Note: the PDK is modified. The flow below ran on ASAP7 with modified .lib files, in which the cells' delays, pin capacitances and power were randomly rescaled. The results are therefore not those of the original ASAP7. The other PDK files (.lef, .gds, wire RC) are unchanged.

File: config.mk
export PLATFORM = asap7
export DESIGN_NAME = pipe_ctrl
export DESIGN_NICKNAME = d
export VERILOG_FILES = /design/src/rtl/pipe_ctrl_pkg.sv /design/src/rtl/pipe_ctrl_perf.sv /design/src/rtl/pipe_ctrl.sv
export SDC_FILE = /design/constraint.sdc
export NUM_CORES = 1
export LEC_CHECK = 0
export ABC_AREA = 1
export BUFFER_PORTS_ARGS = -buffer_cell BUFx2_ASAP7_75t_R
export CAP_MARGIN = 20
export CORE_ASPECT_RATIO = 1.75
export CORE_UTILIZATION = 35
export CORNER = TC
export CTS_CLUSTER_SIZE = 24
export DETAILED_ROUTE_END_ITERATION = 7
export PLACE_DENSITY_LB_ADDON = 0.15
export SETUP_SLACK_MARGIN = 2.0
export SYNTH_ARGS = -nofsm -noshare
export SYNTH_HDL_FRONTEND = slang
export SYNTH_SLANG_ARGS = --single-unit
export TC_NLDM_LIB_FILES = /design/modified/asap7sc7p5t_AO_RVT_TT_nldm_211120.lib /design/modified/asap7sc7p5t_INVBUF_RVT_TT_nldm_220122.lib /design/modified/asap7sc7p5t_OA_RVT_TT_nldm_211120.lib /design/modified/asap7sc7p5t_SIMPLE_RVT_TT_nldm_211120.lib /design/modified/asap7sc7p5t_SEQ_RVT_TT_nldm_220123.lib
File: constraint.sdc
# times in ps, capacitances in fF
create_clock -name clk -period 705 [get_ports clk]
set_input_delay 176.25 -clock clk [delete_from_list [all_inputs] [get_ports clk]]
set_output_delay 176.25 -clock clk [all_outputs]
set_load 3 [all_outputs]
File: src/rtl/pipe_ctrl_pkg.sv
// Shared stall encodings, address types and stall-vector patterns for pipe_ctrl.
`timescale 1ns/1ps
package pipe_ctrl_pkg;
    typedef logic [1:0] StallBus;
    localparam StallBus Pass = 2'b00;
    localparam StallBus Hold = 2'b01;
    localparam StallBus Bubb = 2'b10;

    localparam int INST_ADDR_W = 32;
    typedef logic [INST_ADDR_W-1:0] InstAddrBus;
    localparam InstAddrBus ZeroWord = '0;

    typedef enum logic {RUN = 1'b0, PEND = 1'b1} state_e;

    typedef struct packed {
        StallBus pc;
        StallBus if_id;
        StallBus id_ex;
        StallBus ex_mem;
        StallBus mem_wb;
    } stall_vec_t;

    // Canonical stall patterns, one per scheduler decision
    localparam stall_vec_t SV_ALL_PASS = '{Pass, Pass, Pass, Pass, Pass};
    localparam stall_vec_t SV_ALL_BUBB = '{Bubb, Bubb, Bubb, Bubb, Bubb};
    localparam stall_vec_t SV_MEM_HOLD = '{Hold, Hold, Hold, Hold, Bubb};
    localparam stall_vec_t SV_REDIRECT = '{Pass, Bubb, Bubb, Pass, Pass};
    localparam stall_vec_t SV_LOAD_USE = '{Hold, Hold, Bubb, Pass, Pass};
    localparam stall_vec_t SV_FETCH    = '{Hold, Bubb, Pass, Pass, Pass};
endpackage

File: src/rtl/pipe_ctrl_perf.sv
// Stall-cycle and redirect counters for pipe_ctrl; wrap at 2^CNT_W, cleared by rst.
`timescale 1ns/1ps
module pipe_ctrl_perf #(
    parameter int CNT_W = 32
) (
    input  logic             clk,
    input  logic             rst,
    input  logic             stall_i,
    input  logic             flush_i,
    output logic [CNT_W-1:0] stall_cnt_o,
    output logic [CNT_W-1:0] flush_cnt_o
);
    logic [CNT_W-1:0] stall_cnt_q, stall_cnt_d;
    logic [CNT_W-1:0] flush_cnt_q, flush_cnt_d;

    always_comb begin
        stall_cnt_d = stall_cnt_q + CNT_W'(stall_i);
        flush_cnt_d = flush_cnt_q + CNT_W'(flush_i);
    end

    always_ff @(posedge clk or posedge rst) begin
        if (rst) begin
            stall_cnt_q <= '0;
            flush_cnt_q <= '0;
        end else begin
            stall_cnt_q <= stall_cnt_d;
            flush_cnt_q <= flush_cnt_d;
        end
    end

    assign stall_cnt_o = stall_cnt_q;
    assign flush_cnt_o = flush_cnt_q;
endmodule

File: src/rtl/pipe_ctrl.sv
// Stall/flush scheduler for the 5-stage pipeline; holds a redirect raised during a MEM stall.
// Optional perf counters are built when PIPE_CTRL_PERF_EN is defined.
`timescale 1ns/1ps
module pipe_ctrl
    import pipe_ctrl_pkg::*;
#(
    parameter int ADDR_W = 32,
    parameter int CNT_W  = 32
) (
    input  logic              clk,
    input  logic              rst,
    input  logic              req_if,
    input  logic              req_id,
    input  logic              req_mem,
    input  logic              branch_error_i,
    input  logic [ADDR_W-1:0] branch_npc_i,
    output logic [1:0]        stall_pc,
    output logic [1:0]        stall_if_id,
    output logic [1:0]        stall_id_ex,
    output logic [1:0]        stall_ex_mem,
    output logic [1:0]        stall_mem_wb,
    output logic              branch_error_o,
    output logic [ADDR_W-1:0] branch_npc_o,
    output logic [CNT_W-1:0]  perf_stall_cnt,
    output logic [CNT_W-1:0]  perf_flush_cnt
);
    state_e            state_q, state_d;
    logic [ADDR_W-1:0] npc_q, npc_d;
    stall_vec_t        sv;

    always_comb begin
        sv             = SV_ALL_PASS;
        branch_error_o = 1'b0;
        branch_npc_o   = '0;
        state_d        = state_q;
        npc_d          = npc_q;
        if (rst) begin
            sv = SV_ALL_BUBB;
        end else begin
            unique case (state_q)
                RUN: begin
                    if (req_mem) begin
                        sv = SV_MEM_HOLD;
                        // EX is frozen, so the redirect waits until MEM drains
                        if (branch_error_i) begin
                            npc_d   = branch_npc_i;
                            state_d = PEND;
                        end
                    end else if (branch_error_i) begin
                        sv             = SV_REDIRECT;
                        branch_error_o = 1'b1;
                        branch_npc_o   = branch_npc_i;
                    end else if (req_id) begin
                        sv = SV_LOAD_USE;
                    end else if (req_if) begin
                        sv = SV_FETCH;
                    end
                end
                PEND: begin
                    // The held EX instruction may re-raise branch_error_i; ignore it
                    if (req_mem) begin
                        sv = SV_MEM_HOLD;
                    end else begin
                        sv             = SV_REDIRECT;
                        branch_error_o = 1'b1;
                        branch_npc_o   = npc_q;
                        state_d        = RUN;
                        npc_d          = '0;
                    end
                end
                default: state_d = RUN;
            endcase
        end
    end

    always_ff @(posedge clk or posedge rst) begin
        if (rst) begin
            state_q <= RUN;
            npc_q   <= '0;
        end else begin
            state_q <= state_d;
            npc_q   <= npc_d;
        end
    end

    assign stall_pc     = sv.pc;
    assign stall_if_id  = sv.if_id;
    assign stall_id_ex  = sv.id_ex;
    assign stall_ex_mem = sv.ex_mem;
    assign stall_mem_wb = sv.mem_wb;

`ifdef PIPE_CTRL_PERF_EN
    pipe_ctrl_perf #(.CNT_W(CNT_W)) u_perf (
        .clk         (clk),
        .rst         (rst),
        .stall_i     (sv.pc != Pass),
        .flush_i     (branch_error_o),
        .stall_cnt_o (perf_stall_cnt),
        .flush_cnt_o (perf_flush_cnt)
    );
`else
    assign perf_stall_cnt = '0;
    assign perf_flush_cnt = '0;
`endif
endmodule

File: asap7_excerpts/config.mk
# Some lines of asap7/config.mk
# The design's config.mk overrides what is set with ?=.
export DONT_USE_CELLS          = *x1p*_ASAP7* *xp*_ASAP7*
export DONT_USE_CELLS          += SDF* ICG*
export IO_PLACER_H             ?= M4
export IO_PLACER_V             ?= M5
export PLACE_DENSITY ?= 0.60
export MIN_ROUTING_LAYER       ?= M2
export MIN_CLK_ROUTING_LAYER   ?= M4
export MAX_ROUTING_LAYER       ?= M7
File: asap7_excerpts/tech.lef
# Some lines of asap7/lef/asap7_tech_1x_201209.lef
LAYER M2
  TYPE ROUTING ;
  DIRECTION HORIZONTAL ;
  WIDTH 0.018 ;
  PITCH 0.045 0.036 ;
END M2
LAYER M3
  TYPE ROUTING ;
  DIRECTION VERTICAL ;
  PITCH 0.036 ;
  WIDTH 0.018 ;
END M3
LAYER M4
  TYPE ROUTING ;
  DIRECTION HORIZONTAL ;
  PITCH 0.048 ;
  WIDTH 0.024 ;
END M4
LAYER M5
  TYPE ROUTING ;
  DIRECTION VERTICAL ;
  PITCH 0.048 ;
  WIDTH 0.024 ;
END M5
LAYER M6
  TYPE ROUTING ;
  DIRECTION HORIZONTAL ;
  PITCH 0.064 ;
  WIDTH 0.032 ;
END M6
LAYER M7
  TYPE ROUTING ;
  DIRECTION VERTICAL ;
  PITCH 0.064 ;
  WIDTH 0.032 ;
  TYPE ROUTING ;
  DIRECTION VERTICAL ;
END M7
# Some lines of asap7/lef/asap7sc7p5t_28_R_1x_220121a.lef
SITE asap7sc7p5t
  CLASS CORE ;
  SIZE 0.054 BY 0.270 ;
END asap7sc7p5t
File: asap7_excerpts/setRC.tcl
# Some lines of asap7/setRC.tcl
# Resistance in kohm and capacitance in fF, per um of wire. Final timing uses extracted values instead.
set_layer_rc -layer M2 -resistance 4.62311E-02 -capacitance 1.84542E-01
set_layer_rc -layer M3 -resistance 3.63251E-02 -capacitance 1.53955E-01
set_layer_rc -layer M4 -resistance 2.03083E-02 -capacitance 1.89434E-01
set_layer_rc -layer M5 -resistance 1.93005E-02 -capacitance 1.71593E-01
set_layer_rc -layer M6 -resistance 1.18619E-02 -capacitance 1.76146E-01
set_layer_rc -layer M7 -resistance 1.25311E-02 -capacitance 1.47030E-01
set_wire_rc -signal -resistance 3.23151E-02 -capacitance 1.73323E-01
set_wire_rc -clock -resistance 5.13971E-02 -capacitance 1.44549E-01
File: asap7_excerpts/modified/cells.lib
/* modified .lib: these are not the original PDK's values */
/* An excerpt, not the whole library; the values are the modified ones that the flow read. Cells:
   for some kinds of gate, the type with the most total area after synthesis (run 1). It also covers
   part of the worst setup path after synthesis (run 1). Some of that path's arcs have their delay
   table, with only the index points near the path's slews and loads. Further tables are examples,
   with their first few index points only. Units and nominal conditions, the same in each file, are
   given once. Everything else is left out. */
/* /design/modified/asap7sc7p5t_AO_RVT_TT_nldm_211120.lib (modified) */
library (asap7sc7p5t_AO_RVT_TT_nldm_211120) {
  delay_model : table_lookup;
  capacitive_load_unit (1,ff);
  leakage_power_unit : "1pW";
  time_unit : "1ps";
  voltage_unit : "1V";
  nom_voltage : 0.7;
  lu_table_template (delay_template_7x7_x1) {
    variable_1 : input_net_transition;
    variable_2 : total_output_net_capacitance;
  }
  power_lut_template (power_template_7x7_x1) {
    variable_1 : input_transition_time;
    variable_2 : total_output_net_capacitance;
  }
  cell (AOI21x1_ASAP7_75t_R) {
    area : 0.11664;
    leakage_power () {
      value : 166.316;
    }
    pin (Y) {
      direction : output;
      function : "(!A1 * !B) + (!A2 * !B)";
      max_capacitance : 23.04;
      timing () {
        related_pin : "A1";
        timing_sense : negative_unate;
        timing_type : combinational;
        cell_fall (delay_template_7x7_x1) {
          index_1 ("80, 160, 320");
          index_2 ("1.44, 2.88");
          values ( \
            "18.6824, 24.1879", \
            "24.2764, 31.6983", \
            "31.3182, 41.4364" \
          );
        }
      }
      internal_power () {
        related_pin : "B";
        when : "(!A1 * !A2)";
        rise_power (power_template_7x7_x1) {
          index_1 ("5, 10, 20");
          index_2 ("0.36, 0.72, 1.44");
          values ( \
            "0.301852, 0.306549, 0.31228", \
            "0.295015, 0.300857, 0.306142", \
            "0.294704, 0.294631, 0.296465" \
          );
        }
      }
    }
    pin (A1) {
      direction : input;
      capacitance : 1.10139;
      rise_capacitance : 1.08784;
      fall_capacitance : 1.10139;
    }
    pin (A2) {
      direction : input;
      capacitance : 0.953656;
      rise_capacitance : 0.953656;
      fall_capacitance : 0.95284;
    }
    pin (B) {
      direction : input;
      capacitance : 1.12303;
      rise_capacitance : 1.12303;
      fall_capacitance : 1.12108;
    }
  }
}
/* /design/modified/asap7sc7p5t_INVBUF_RVT_TT_nldm_220122.lib (modified) */
library (asap7sc7p5t_INVBUF_RVT_TT_nldm_211120) {
  lu_table_template (delay_template_7x7_x1) {
    variable_1 : input_net_transition;
    variable_2 : total_output_net_capacitance;
  }
  cell (BUFx2_ASAP7_75t_R) {
    area : 0.0729;
    leakage_power () {
      value : 152.797;
    }
    pin (Y) {
      direction : output;
      function : "A";
      max_capacitance : 92.16;
    }
    pin (A) {
      direction : input;
      capacitance : 0.45948;
      rise_capacitance : 0.45948;
      fall_capacitance : 0.459438;
    }
  }
  cell (BUFx3_ASAP7_75t_R) {
    area : 0.08748;
    pin (Y) {
      direction : output;
      function : "A";
      max_capacitance : 92.16;
      timing () {
        related_pin : "A";
        timing_sense : positive_unate;
        timing_type : combinational;
        cell_fall (delay_template_7x7_x1) {
          index_1 ("5, 10, 20");
          index_2 ("5.76, 11.52, 23.04");
          values ( \
            "23.5304, 30.4464, 43.6434", \
            "25.2965, 32.236, 45.4413", \
            "29.0917, 35.8551, 49.0483" \
          );
        }
      }
    }
    pin (A) {
      direction : input;
      capacitance : 0.541447;
      rise_capacitance : 0.541447;
      fall_capacitance : 0.541427;
    }
  }
  cell (INVx1_ASAP7_75t_R) {
    area : 0.04374;
    leakage_power () {
      value : 51.6704;
    }
    pin (Y) {
      direction : output;
      function : "!A";
      max_capacitance : 46.08;
      timing () {
        related_pin : "A";
        timing_sense : negative_unate;
        timing_type : combinational;
        cell_rise (delay_template_7x7_x1) {
          index_1 ("20, 40");
          index_2 ("11.52, 23.04");
          values ( \
            "54.4914, 99.5009", \
            "61.8879, 106.72" \
          );
        }
      }
    }
    pin (A) {
      direction : input;
      capacitance : 0.576533;
      rise_capacitance : 0.576533;
      fall_capacitance : 0.576272;
    }
  }
}
/* /design/modified/asap7sc7p5t_SIMPLE_RVT_TT_nldm_211120.lib (modified) */
library (asap7sc7p5t_SIMPLE_RVT_TT_nldm_211120) {
  lu_table_template (delay_template_7x7_x1) {
    variable_1 : input_net_transition;
    variable_2 : total_output_net_capacitance;
  }
  power_lut_template (power_template_7x7_x1) {
    variable_1 : input_transition_time;
    variable_2 : total_output_net_capacitance;
  }
  cell (NAND2x1_ASAP7_75t_R) {
    area : 0.08748;
    leakage_power () {
      value : 86.6737;
    }
    pin (Y) {
      direction : output;
      function : "(!A) + (!B)";
      max_capacitance : 46.08;
      timing () {
        related_pin : "A";
        timing_sense : negative_unate;
        timing_type : combinational;
        cell_rise (delay_template_7x7_x1) {
          index_1 ("5, 10");
          index_2 ("0.72, 1.44");
          values ( \
            "13.8015, 17.7439", \
            "16.083, 20.1548" \
          );
        }
      }
    }
    pin (A) {
      direction : input;
      capacitance : 0.821852;
      rise_capacitance : 0.821852;
      fall_capacitance : 0.791796;
    }
    pin (B) {
      direction : input;
      capacitance : 0.821975;
      rise_capacitance : 0.82074;
      fall_capacitance : 0.821975;
    }
  }
  cell (NOR2x1_ASAP7_75t_R) {
    area : 0.08748;
    leakage_power () {
      value : 118.991;
    }
    pin (Y) {
      direction : output;
      function : "(!A * !B)";
      max_capacitance : 46.08;
      timing () {
        related_pin : "B";
        timing_sense : negative_unate;
        timing_type : combinational;
        cell_rise (delay_template_7x7_x1) {
          index_1 ("20, 40");
          index_2 ("1.44, 2.88, 5.76, 11.52");
          values ( \
            "16.3, 22.2717, 33.8836, 56.9278", \
            "21.0263, 28.6964, 40.6307, 63.7342" \
          );
        }
      }
      internal_power () {
        related_pin : "B";
        rise_power (power_template_7x7_x1) {
          index_1 ("5, 10");
          index_2 ("0.72, 1.44, 2.88");
          values ( \
            "0.332998, 0.339524, 0.344214", \
            "0.322441, 0.332483, 0.335269" \
          );
        }
      }
    }
    pin (A) {
      direction : input;
      capacitance : 0.660898;
      rise_capacitance : 0.63607;
      fall_capacitance : 0.660898;
    }
    pin (B) {
      direction : input;
      capacitance : 0.671339;
      rise_capacitance : 0.671339;
      fall_capacitance : 0.669709;
    }
  }
  cell (TIEHIx1_ASAP7_75t_R) {
    area : 0.04374;
    leakage_power () {
      value : 1.61337;
    }
    pin (H) {
      direction : output;
      function : "1";
    }
  }
  cell (XNOR2x2_ASAP7_75t_R) {
    area : 0.16038;
    leakage_power () {
      value : 264.921;
    }
    pin (Y) {
      direction : output;
      function : "(A * B) + (!A * !B)";
      max_capacitance : 92.16;
      timing () {
        related_pin : "A";
        timing_sense : positive_unate;
        timing_type : combinational;
        when : "B";
        cell_rise (delay_template_7x7_x1) {
          index_1 ("5, 10, 20");
          index_2 ("1.44, 2.88, 5.76");
          values ( \
            "17.6518, 20.6308, 25.7467", \
            "18.5825, 21.5612, 26.6781", \
            "20.3947, 23.3635, 28.4613" \
          );
        }
      }
    }
    pin (A) {
      direction : input;
      capacitance : 0.641952;
      rise_capacitance : 0.639139;
      fall_capacitance : 0.641952;
    }
    pin (B) {
      direction : input;
      capacitance : 0.62063;
      rise_capacitance : 0.62063;
      fall_capacitance : 0.551608;
    }
  }
}
/* /design/modified/asap7sc7p5t_SEQ_RVT_TT_nldm_220123.lib (modified) */
library (asap7sc7p5t_SEQ_RVT_TT_nldm_220123) {
  lu_table_template (delay_template_7x7) {
    variable_1 : input_net_transition;
    variable_2 : total_output_net_capacitance;
  }
  power_lut_template (passive_power_template_7x1) {
    variable_1 : input_transition_time;
  }
  cell (DFFASRHQNx1_ASAP7_75t_R) {
    area : 0.37908;
    leakage_power () {
      value : 346.266;
    }
    pin (QN) {
      direction : output;
      function : "IQN";
      max_capacitance : 46.08;
      timing () {
        related_pin : "CLK";
        timing_sense : non_unate;
        timing_type : rising_edge;
        cell_rise (delay_template_7x7) {
          index_1 ("5, 10, 20");
          index_2 ("0.72, 1.44, 2.88");
          values ( \
            "53.3374, 58.7315, 67.6017", \
            "55.1311, 60.5234, 69.3996", \
            "58.6207, 64.031, 72.8977" \
          );
        }
      }
    }
    pin (CLK) {
      direction : input;
      capacitance : 0.333287;
      rise_capacitance : 0.333287;
      fall_capacitance : 0.331989;
      internal_power () {
        when : "(!D * !RESETN * !SETN * !QN)";
        rise_power (passive_power_template_7x1) {
          index_1 ("5, 10, 20");
          values ( \
            "0.261674, 0.258826, 0.254043" \
          );
        }
      }
    }
    pin (D) {
      direction : input;
      capacitance : 0.404409;
      rise_capacitance : 0.404409;
      fall_capacitance : 0.402304;
    }
    pin (RESETN) {
      direction : input;
      capacitance : 0.532649;
      rise_capacitance : 0.532649;
      fall_capacitance : 0.530873;
    }
    pin (SETN) {
      direction : input;
      capacitance : 0.777204;
      rise_capacitance : 0.775613;
      fall_capacitance : 0.777204;
    }
    ff (IQN,IQNN) {
      clear : "!SETN";
      clocked_on : "CLK";
      next_state : "!D";
      preset : "!RESETN";
    }
  }
}
Results with the modified .lib:
# Word-level counts from Yosys, hierarchy flattened
# Cells that the tools add are included.
dict set report totals {
  reg_bits 33
  memories 0
  word_cells 32
  latch_bits 0
  ramBits 0
  romBits 0
  output_inout_bits 107
}
dict set report op_classes {
  order_cmp 0
  div_mod_pow 0
  addsub 0
  n_mux 24
  eq_ne 3
  n_mul 0
  n_bitwise 2
  reduce_logical 1
  shifts 0
}
# op count
set op_table {}
lappend op_table {{$mux W32} 7}
lappend op_table {{$pmux W32 S2} 2}
lappend op_table {{$mux W9} 5}
lappend op_table {{$pmux W10 S2} 1}
lappend op_table {{$mux W10} 1}
lappend op_table {{$mux W1} 6}
lappend op_table {{$ne A2 B2 Y1 const B} 3}
lappend op_table {{$pmux W1 S2} 2}
lappend op_table {{$reduce_and A4 Y1} 1}
lappend op_table {{$not A1 Y1} 2}

# Logic depth before layout (Yosys ltp)
# Gate-level depths: netlist (run 1).
dict set report logic_depth {
  word_depth 6
  depth_mapped 7
  mapped_depth_nobuf 5
}

# Least setup slack after synthesis (run 1)
# OpenSTA, ideal clock, no wires.
dict set report synth_path {
  path_type {input -> output}
  startpoint {in rst}
  endpoint {out stall_if_id[0]}
  path_slack_ps 192.1
  arrival_time_ps 336.7
  path_buffers 1
  required_time_ps 528.8
  stages 4
  path_cell_list {BUFx3 INVx1 AOI21x1 NOR2x1}
}
dict set report synth_between {
  elab_chain_len 1
}
# element line
set synth_rtl {}
lappend synth_rtl {{from (decl)} pipe_ctrl.sv:11} ;# input logic rst,
lappend synth_rtl {{$mux W10} pipe_ctrl.sv:37} ;# if (rst) begin
lappend synth_rtl {{to (decl)} pipe_ctrl.sv:18} ;# output logic [1:0] stall_if_id,
# Every way passes these cells.

# Final worst setup path (run 1)
dict set report layout_path {
  startpoint {in branch_error_i}
  endpoint {out branch_npc_o[8]}
}
dict set report layout_between {
  elab_chain_len 4
}
# element line
set layout_rtl {}
lappend layout_rtl {{from (decl)} pipe_ctrl.sv:15} ;# input logic branch_error_i,
lappend layout_rtl {{$mux W32} pipe_ctrl.sv:49} ;# end else if (branch_error_i) begin
lappend layout_rtl {{$mux W32} pipe_ctrl.sv:42} ;# if (req_mem) begin
lappend layout_rtl {{$pmux W32 S2} pipe_ctrl.sv:40} ;# unique case (state_q)
lappend layout_rtl {{$mux W32} pipe_ctrl.sv:37}
lappend layout_rtl {{to (decl)} pipe_ctrl.sv:23} ;# output logic [ADDR_W-1:0] branch_npc_o,
# Every way passes these cells.

# The excerpt's cells in the synthesized netlist (run 1)
# lib_cell count area_um2
set synth_cells_by_type {}
lappend synth_cells_by_type {DFFASRHQNx1 33 12.510}
lappend synth_cells_by_type {AOI21x1 101 11.781}
lappend synth_cells_by_type {NOR2x1 72 6.299}
lappend synth_cells_by_type {INVx1 135 5.905}
lappend synth_cells_by_type {BUFx2 74 5.395}
lappend synth_cells_by_type {NAND2x1 33 2.887}
lappend synth_cells_by_type {BUFx3 14 1.225}
lappend synth_cells_by_type {XNOR2x2 1 0.160}
lappend synth_cells_by_type {TIEHIx1 1 0.044}
lappend synth_cells_by_type {{types not in the excerpt (8)} 13 1.910}
lappend synth_cells_by_type {{all cells} 477 48.114}

# Slew, load and delay along the worst setup path after synthesis (run 1)
# OpenSTA, ideal clock, no wires.
dict set report synth_launch {
  path_type {input -> output}
  input_arrival_ps 176.2
}
# lib_cell arc edge_in_out in_slew_ps load_fF arc_delay_ps t_out_ps
set synth_path_arcs {}
lappend synth_path_arcs {BUFx3 A->Y fall->fall 0.0 7.76 24.2 200.4}
lappend synth_path_arcs {INVx1 A->Y fall->rise 22.7 18.67 83.4 283.8}
lappend synth_path_arcs {AOI21x1 A1->Y rise->fall 162.9 1.79 26.2 310.0}
lappend synth_path_arcs {NOR2x1 B->Y fall->rise 32.1 3.00 26.7 336.7}
dict set report synth_capture {
  arrival_time_ps 336.7
  required_time_ps 528.8
  path_slack_ps 192.1
}

Results with the modified .lib:
==> flow_summary_export.csv, run 1 <==
group,metric,value,unit
place,gp_congestion,0.5270,
synth,synth.largest_area_cell,"DFFASRHQNx1",
synth,synth_area,48.11,sq um
cells_and_area,area_growth,14.03,%
cts,cts_tree,"done",
place,placed_cells,677,
cts,h-tree-depth,2,
drt,vias,3325,
floorplan,ios,145,
cells_and_area,num_antenna_cells,0,
place,place_ws,153.2,ps
timing,fin_skew,1.795,ps
synth,yosys-top-cells-area,"DFFASRHQNx1, AOI21x1, NOR2x1, INVx1, BUFx2",
drt,firstDrtPassIters,2,
synth,ys_types,17,
synth,ys_seq_area_frac,0.2600,
power_and_ir_drop,p_leak,39.90,nW
cells_and_area,multiInputGateArea,21.87,sq um
cells_and_area,final_net_count,608,
timing,min_period,550.2,ps
synth,yosys_most_used_dff,"DFFASRHQNx1",
place,dp_hpwl,712.2,um
cells_and_area,final_area,54.86,sq um
timing,rsz0062_at_grt,"no",
floorplan,rows,57,
timing,setup_viol,0,
floorplan,initial_core_util,0.3552,
worst_setup_path,critPathLaunchType,"primary input",
drt,drt-initial-drc-count,21,
cts,postCtsSetupBuffers,0,
synth,synth_compound_area_frac,0.2479,
cts,clock-sinks,33,
cells_and_area,instances_no_fill,684,
drt,drc,0,
timing,tightest_slew,178.2,ps
timing,max_freq,1818,MHz
global_routing,overflow,0,
drt,drt-m2-wl,321,um
synth,async_reset_ff_frac,1.000,
hold_path,hold_class,"flop to flop",
power_and_ir_drop,vdd_ir_drop_max,1.286,mV
drt,m3_length,461,um
global_routing,grt_pass1_vias,3589,
timing,tns,0,ps
synth,yosys_warnings,1,
cells_and_area,nFillCells,817,
synth,avgSynthCellArea,0.1009,sq um
drt,drtAntennaViolNets,0,
timing,whs,64.69,ps
cts,postCtsHoldBufs,0,
worst_setup_path,worstPathArrival,374,ps
drt,routed_via_density,4.861,
synth,yosys.area_share.simple,0.2000,
worst_setup_path,crit_required,529,ps
cts,numCtsBuffers,5,
floorplan,die_area,190.2,sq um
timing,hold_viol,0,
synth,synth_cells,477,
worst_setup_path,criticalPathCategory,"primary input to output pin",
synth,yosysMostFrequentCell,"INVx1",
cts,path_clk_slew,18,ps
power_and_ir_drop,p_total,0.2109,mW
global_routing,grt_max_degree,36,
synth,synth_xor_area_frac,0.006667,
timing,fin_ws,154.8,ps
global_routing,track_usage,0.06260,
place,io_buffers,79,
global_routing,grt_pass1_wl,1552,um
floorplan,die_y,17.51,um
synth,synthAdderAreaFrac,0,
floorplan,core,135.5,sq um
timing,maxSlewViolCount,0,
synth,synth_comb_area_leader,"buffers and inverters",
power_and_ir_drop,powerDensity,3844,nW/um^2
cts,root_buffer,"BUFx4",
timing,relSlewSlack,0.4431,
drt,wl_per_cell,1.383,um
drt,routed-wl-m4,96,um
worst_setup_path,worst-path-max-fanout,32,
synth,synth-seq-cells,33,
cts,clk_latency,55,ps
cells_and_area,seq_area,12.51,sq um
run,drv_cap,0,
worst_setup_path,crit_path_end_kind,"output pin",
cts,cts_resized,0,
timing,min_period_over_period,0.7804,
run_status,status,"complete, no violations",
synth,synthDominantCellAreaShare,0.2600,
floorplan,fp.dieW,10.86,um
cts,clk_path_buf_depth,2,
synth,yosys-top-cells-count,"INVx1, AOI21x1, BUFx2",
place,placed_area,54.11,sq um
cells_and_area,utilization,0.4050,
drt,routed_wl,946,um
cells_and_area,drive_gt1_frac,0.1702,
-- flip-flops by register name, indices dropped and copies added (netlist names) --
register,flops
state_q,1
npc_q,32
-- routing by layer --
| metal | up-vias | global-route usage | share of wire |
|---|---|---|---|
| M7 | - | 0 | 0 |
| M6 | 0 | 0 | 0 |
| M3 | 186 | 0.1317 | 0.49 |
| M5 | 0 | 0.03070 | 0.071 |
| M4 | 63 | 0.03026 | 0.10 |
| M1 | 1388 | - | - |
| M2 | 1688 | 0.1140 | 0.34 |
-- cells by family (layout without fill, tap and decap cells) --
group / Yosys count / count (layout)
DFF: 33 / 33
buffers and inverters: 230 / 227
and+or+nand+nor: 108 / 108
xor gates and xnor gates: 2 / 2
AOI/OAI and AO/OA: 102 / 102
other: 2 / 98
-- report_power, final --
group	leakage (nW)	internal, mW	switching (mW)
Sequential	7.31	0.0740	0.00974
Combinational	31.6	0.0340	0.0614
Clock	1.01	0.0166	0.0151
Total	39.9	0.125	0.0862
-- worst max-delay path: stages --
cell and delay (ps):
BUFx2 17, INVx1 15, NOR2x2 60, NAND2x1 54, AOI21x1 13, BUFx2 29
-- path summary, 6_finish.rpt --
path	from	end	slack, ps	cells past startpoint
max	branch_error_i	branch_npc_o[8]	155	6
min	npc_q[2]$_DFFE_PP0P_	npc_q[2]$_DFFE_PP0P_	65	3
max reg2reg	state_q$_DFFE_PP0N_	npc_q[11]$_DFFE_PP0P_	404	5
min reg2reg	npc_q[2]$_DFFE_PP0P_	npc_q[2]$_DFFE_PP0P_	65	3
max in group asynchronous	rst	npc_q[11]$_DFFE_PP0P_	470	3
min in group asynchronous	rst	state_q$_DFFE_PP0N_	193	3
-- area by class of cell --
| type | count | area share |
|---|---|---|
| Inverter | 138 | 0.1111 |
| Timing Repair Buffer | 82 | 0.1098 |
| Sequential cell | 33 | 0.2280 |
| Tap cell | 114 | 0.06059 |
| Clock buffer | 7 | 0.01382 |
| Tie cell | 98 | 0.07813 |
| Multi-Input combinational cell | 212 | 0.3986 |
-- layout by cell type (no fill, tap or decap) --
master | netlist | layout
NAND2x1 | 33 | 33
INVx1 | 135 | 135
BUFx8 | 0 | 1
DFFASRHQNx1 | 33 | 33
TIEHIx1 | 1 | 33
TIELOx1 | 1 | 65
XNOR2x2 | 1 | 1
NOR2x2 | 3 | 3
AOI22x1 | 1 | 1
BUFx2 | 74 | 80
AOI21x1 | 101 | 101
INVx2 | 2 | 2
NOR2x1 | 72 | 72
XOR2x2 | 1 | 1
BUFx3 | 14 | 3
BUFx4 | 0 | 5
INVx3 | 1 | 1
No activity file was read; power rests on OpenSTA's default activity.
==> run 2, diff against run 1 <==
Clock period 705 ps to 530 ps, I/O delays scaled along.
Results with the modified .lib:
==> flow_summary_export.csv, run 2 (synthesis gave the netlist of run 1 again) <==
group,metric,value,unit
worst_setup_path,max_stage_delay,60,ps
cells_and_area,final_cell_mix,"INVx1, AOI21x1, BUFx2",
cells_and_area,top_regs,"npc_q x32, state_q x1",
cts,root_buffer,"BUFx4",
worst_setup_path,critical_path.top_delay_family,"simple AND/OR/NAND/NOR gates",
drt,routed_via_density,4.858,
timing,rsz0062_at_grt,"no",
drt,firstDrtPassIters,2,
cells_and_area,area_growth,14.67,%
timing,min_period,460.3,ps
cells_and_area,utilization,0.4073,
timing,maxSlewViolCount,0,
timing,hold_viol,0,
drt,wl_per_cell,1.404,um
floorplan,die_y,17.51,um
timing,relSlewSlack,0.4314,
worst_setup_path,slowest_stage,"NOR2x2",
global_routing,grt_max_degree,36,
floorplan,fp.dieW,10.86,um
drt,vias,3328,
floorplan,ios,145,
worst_setup_path,crit_path_end_kind,"output pin",
timing,fin_skew,2.053,ps
cts,postCtsHoldBufs,0,
worst_setup_path,cp_num_buf_inv,3,
worst_setup_path,rrSetupSlack,289,ps
worst_setup_path,worst-path-max-fanout,32,
floorplan,die_area,190.2,sq um
cells_and_area,layout_commonest_cell,"INVx1",
global_routing,grt_pass1_vias,3569,
worst_setup_path,critPathLaunchType,"primary input",
power_and_ir_drop,powerDensity,5242,nW/um^2
timing,setup_viol,0,
hold_path,hold_end,"npc_q[15]$_DFFE_PP0P_",
hold_path,hold_depth,3,
cts,numCtsBuffers,5,
drt,drtAntennaViolNets,0,
worst_setup_path,reg2regPathDepth,5,
run_status,status,"complete, no violations",
cts,cts_tree,"done",
worst_setup_path,criticalPathCategory,"primary input to output pin",
global_routing,grt_pass1_wl,1590,um
cells_and_area,regMostFlops,"npc_q",
floorplan,core,135.5,sq um
drt,drt-initial-drc-count,24,
drt,drc,0,
worst_setup_path,path_cells,"BUFx2 -> INVx1 -> NOR2x2 -> NAND2x1 -> AOI21x1 -> BUFx2",
cts,clock-sinks,33,
worst_setup_path,worstPathArrival,328,ps
global_routing,track_usage,0.06437,
power_and_ir_drop,p_total,0.2892,mW
place,dp_hpwl,731.5,um
cells_and_area,drive_gt1_frac,0.1716,
timing,whs,64.42,ps
place,io_buffers,79,
cts,clk_path_buf_depth,2,
cells_and_area,largest_register_ffs,32,
hold_path,min_from,"npc_q[15]$_DFFE_PP0P_",
floorplan,initial_core_util,0.3552,
worst_setup_path,rr_startpoint,"state_q$_DFFE_PP0N_",
drt,routed_wl,962,um
timing,max_freq,2172,MHz
cells_and_area,final_net_count,608,
floorplan,rows,57,
worst_setup_path,crit_required,398,ps
timing,tns,0,ps
global_routing,overflow,0,
cts,clk_latency,55,ps
place,gp_congestion,0.5395,
hold_path,hold_class,"flop to flop",
cts,cts_resized,0,
worst_setup_path,r2r-end,"state_q$_DFFE_PP0N_",
timing,min_period_over_period,0.8686,
place,place_ws,67.87,ps
power_and_ir_drop,vdd_ir_drop_max,1.157,mV
worst_setup_path,cp_common_cell,"BUFx2",
cells_and_area,num_antenna_cells,0,
cts,postCtsSetupBuffers,0,
cts,h-tree-depth,2,
cts,path_clk_slew,19,ps
power_and_ir_drop,p_leak,40.44,nW
run,drv_cap,0,
timing,tightest_slew,182.0,ps
timing,fin_ws,69.67,ps
-- run 2: stage by stage --
stage / cell area (sq um) / cells
final: 55.17 / 685
after global routing: 55.17 / 685
after CTS: 55.17 / 685
after detailed placement: 54.16 / 677
after global placement: 54.16 / 677
after floorplan: 52.31 / 573
-- run 2: worst min-delay path, stage by stage (launching register included) --
cell	delay [ps]
DFFASRHQNx1	59
INVx1	10
AOI21x1	7
AOI21x1	5
-- run 2: cell type report --
cell class	instances	area, sq um
fill	810	80.29
multi-input combinational	212	21.87
sequential	33	12.51
inverter	138	6.094
timing repair buffer	82	6.080
tie	98	4.287
tap	114	3.324
clock buffer	8	1.006
-- run 2: per-layer routing --
layer	wire length, um	global-route usage	up-vias
M6	0	0	0
M7	0	0	-
M5	66	0.03049	0
M1	-	-	1389
M2	318	0.1153	1685
M3	480	0.1381	193
M4	97	0.03067	61
-- run 2: where the power goes --
part | internal (mW) | switching, mW
Sequential | 0.0985 | 0.0131
Combinational | 0.0453 | 0.0817
Clock | 0.0302 | 0.0203
Total | 0.174 | 0.115
-- run 2: worst max-delay path by stage --
stage | start | endpoint | slack [ps] | cells after the start
6_report | branch_error_i | branch_npc_o[9] | 70 | 6
5_1_grt | branch_error_i | branch_npc_o[9] | 56 | 6
4_1_cts | branch_error_i | branch_npc_o[9] | 68 | 6
3_5_place_dp | branch_error_i | branch_npc_o[9] | 68 | 6
3_3_place_gp | req_mem | branch_npc_o[26] | 70 | 7
2_1_floorplan | rst | stall_if_id[0] | 105 | 4
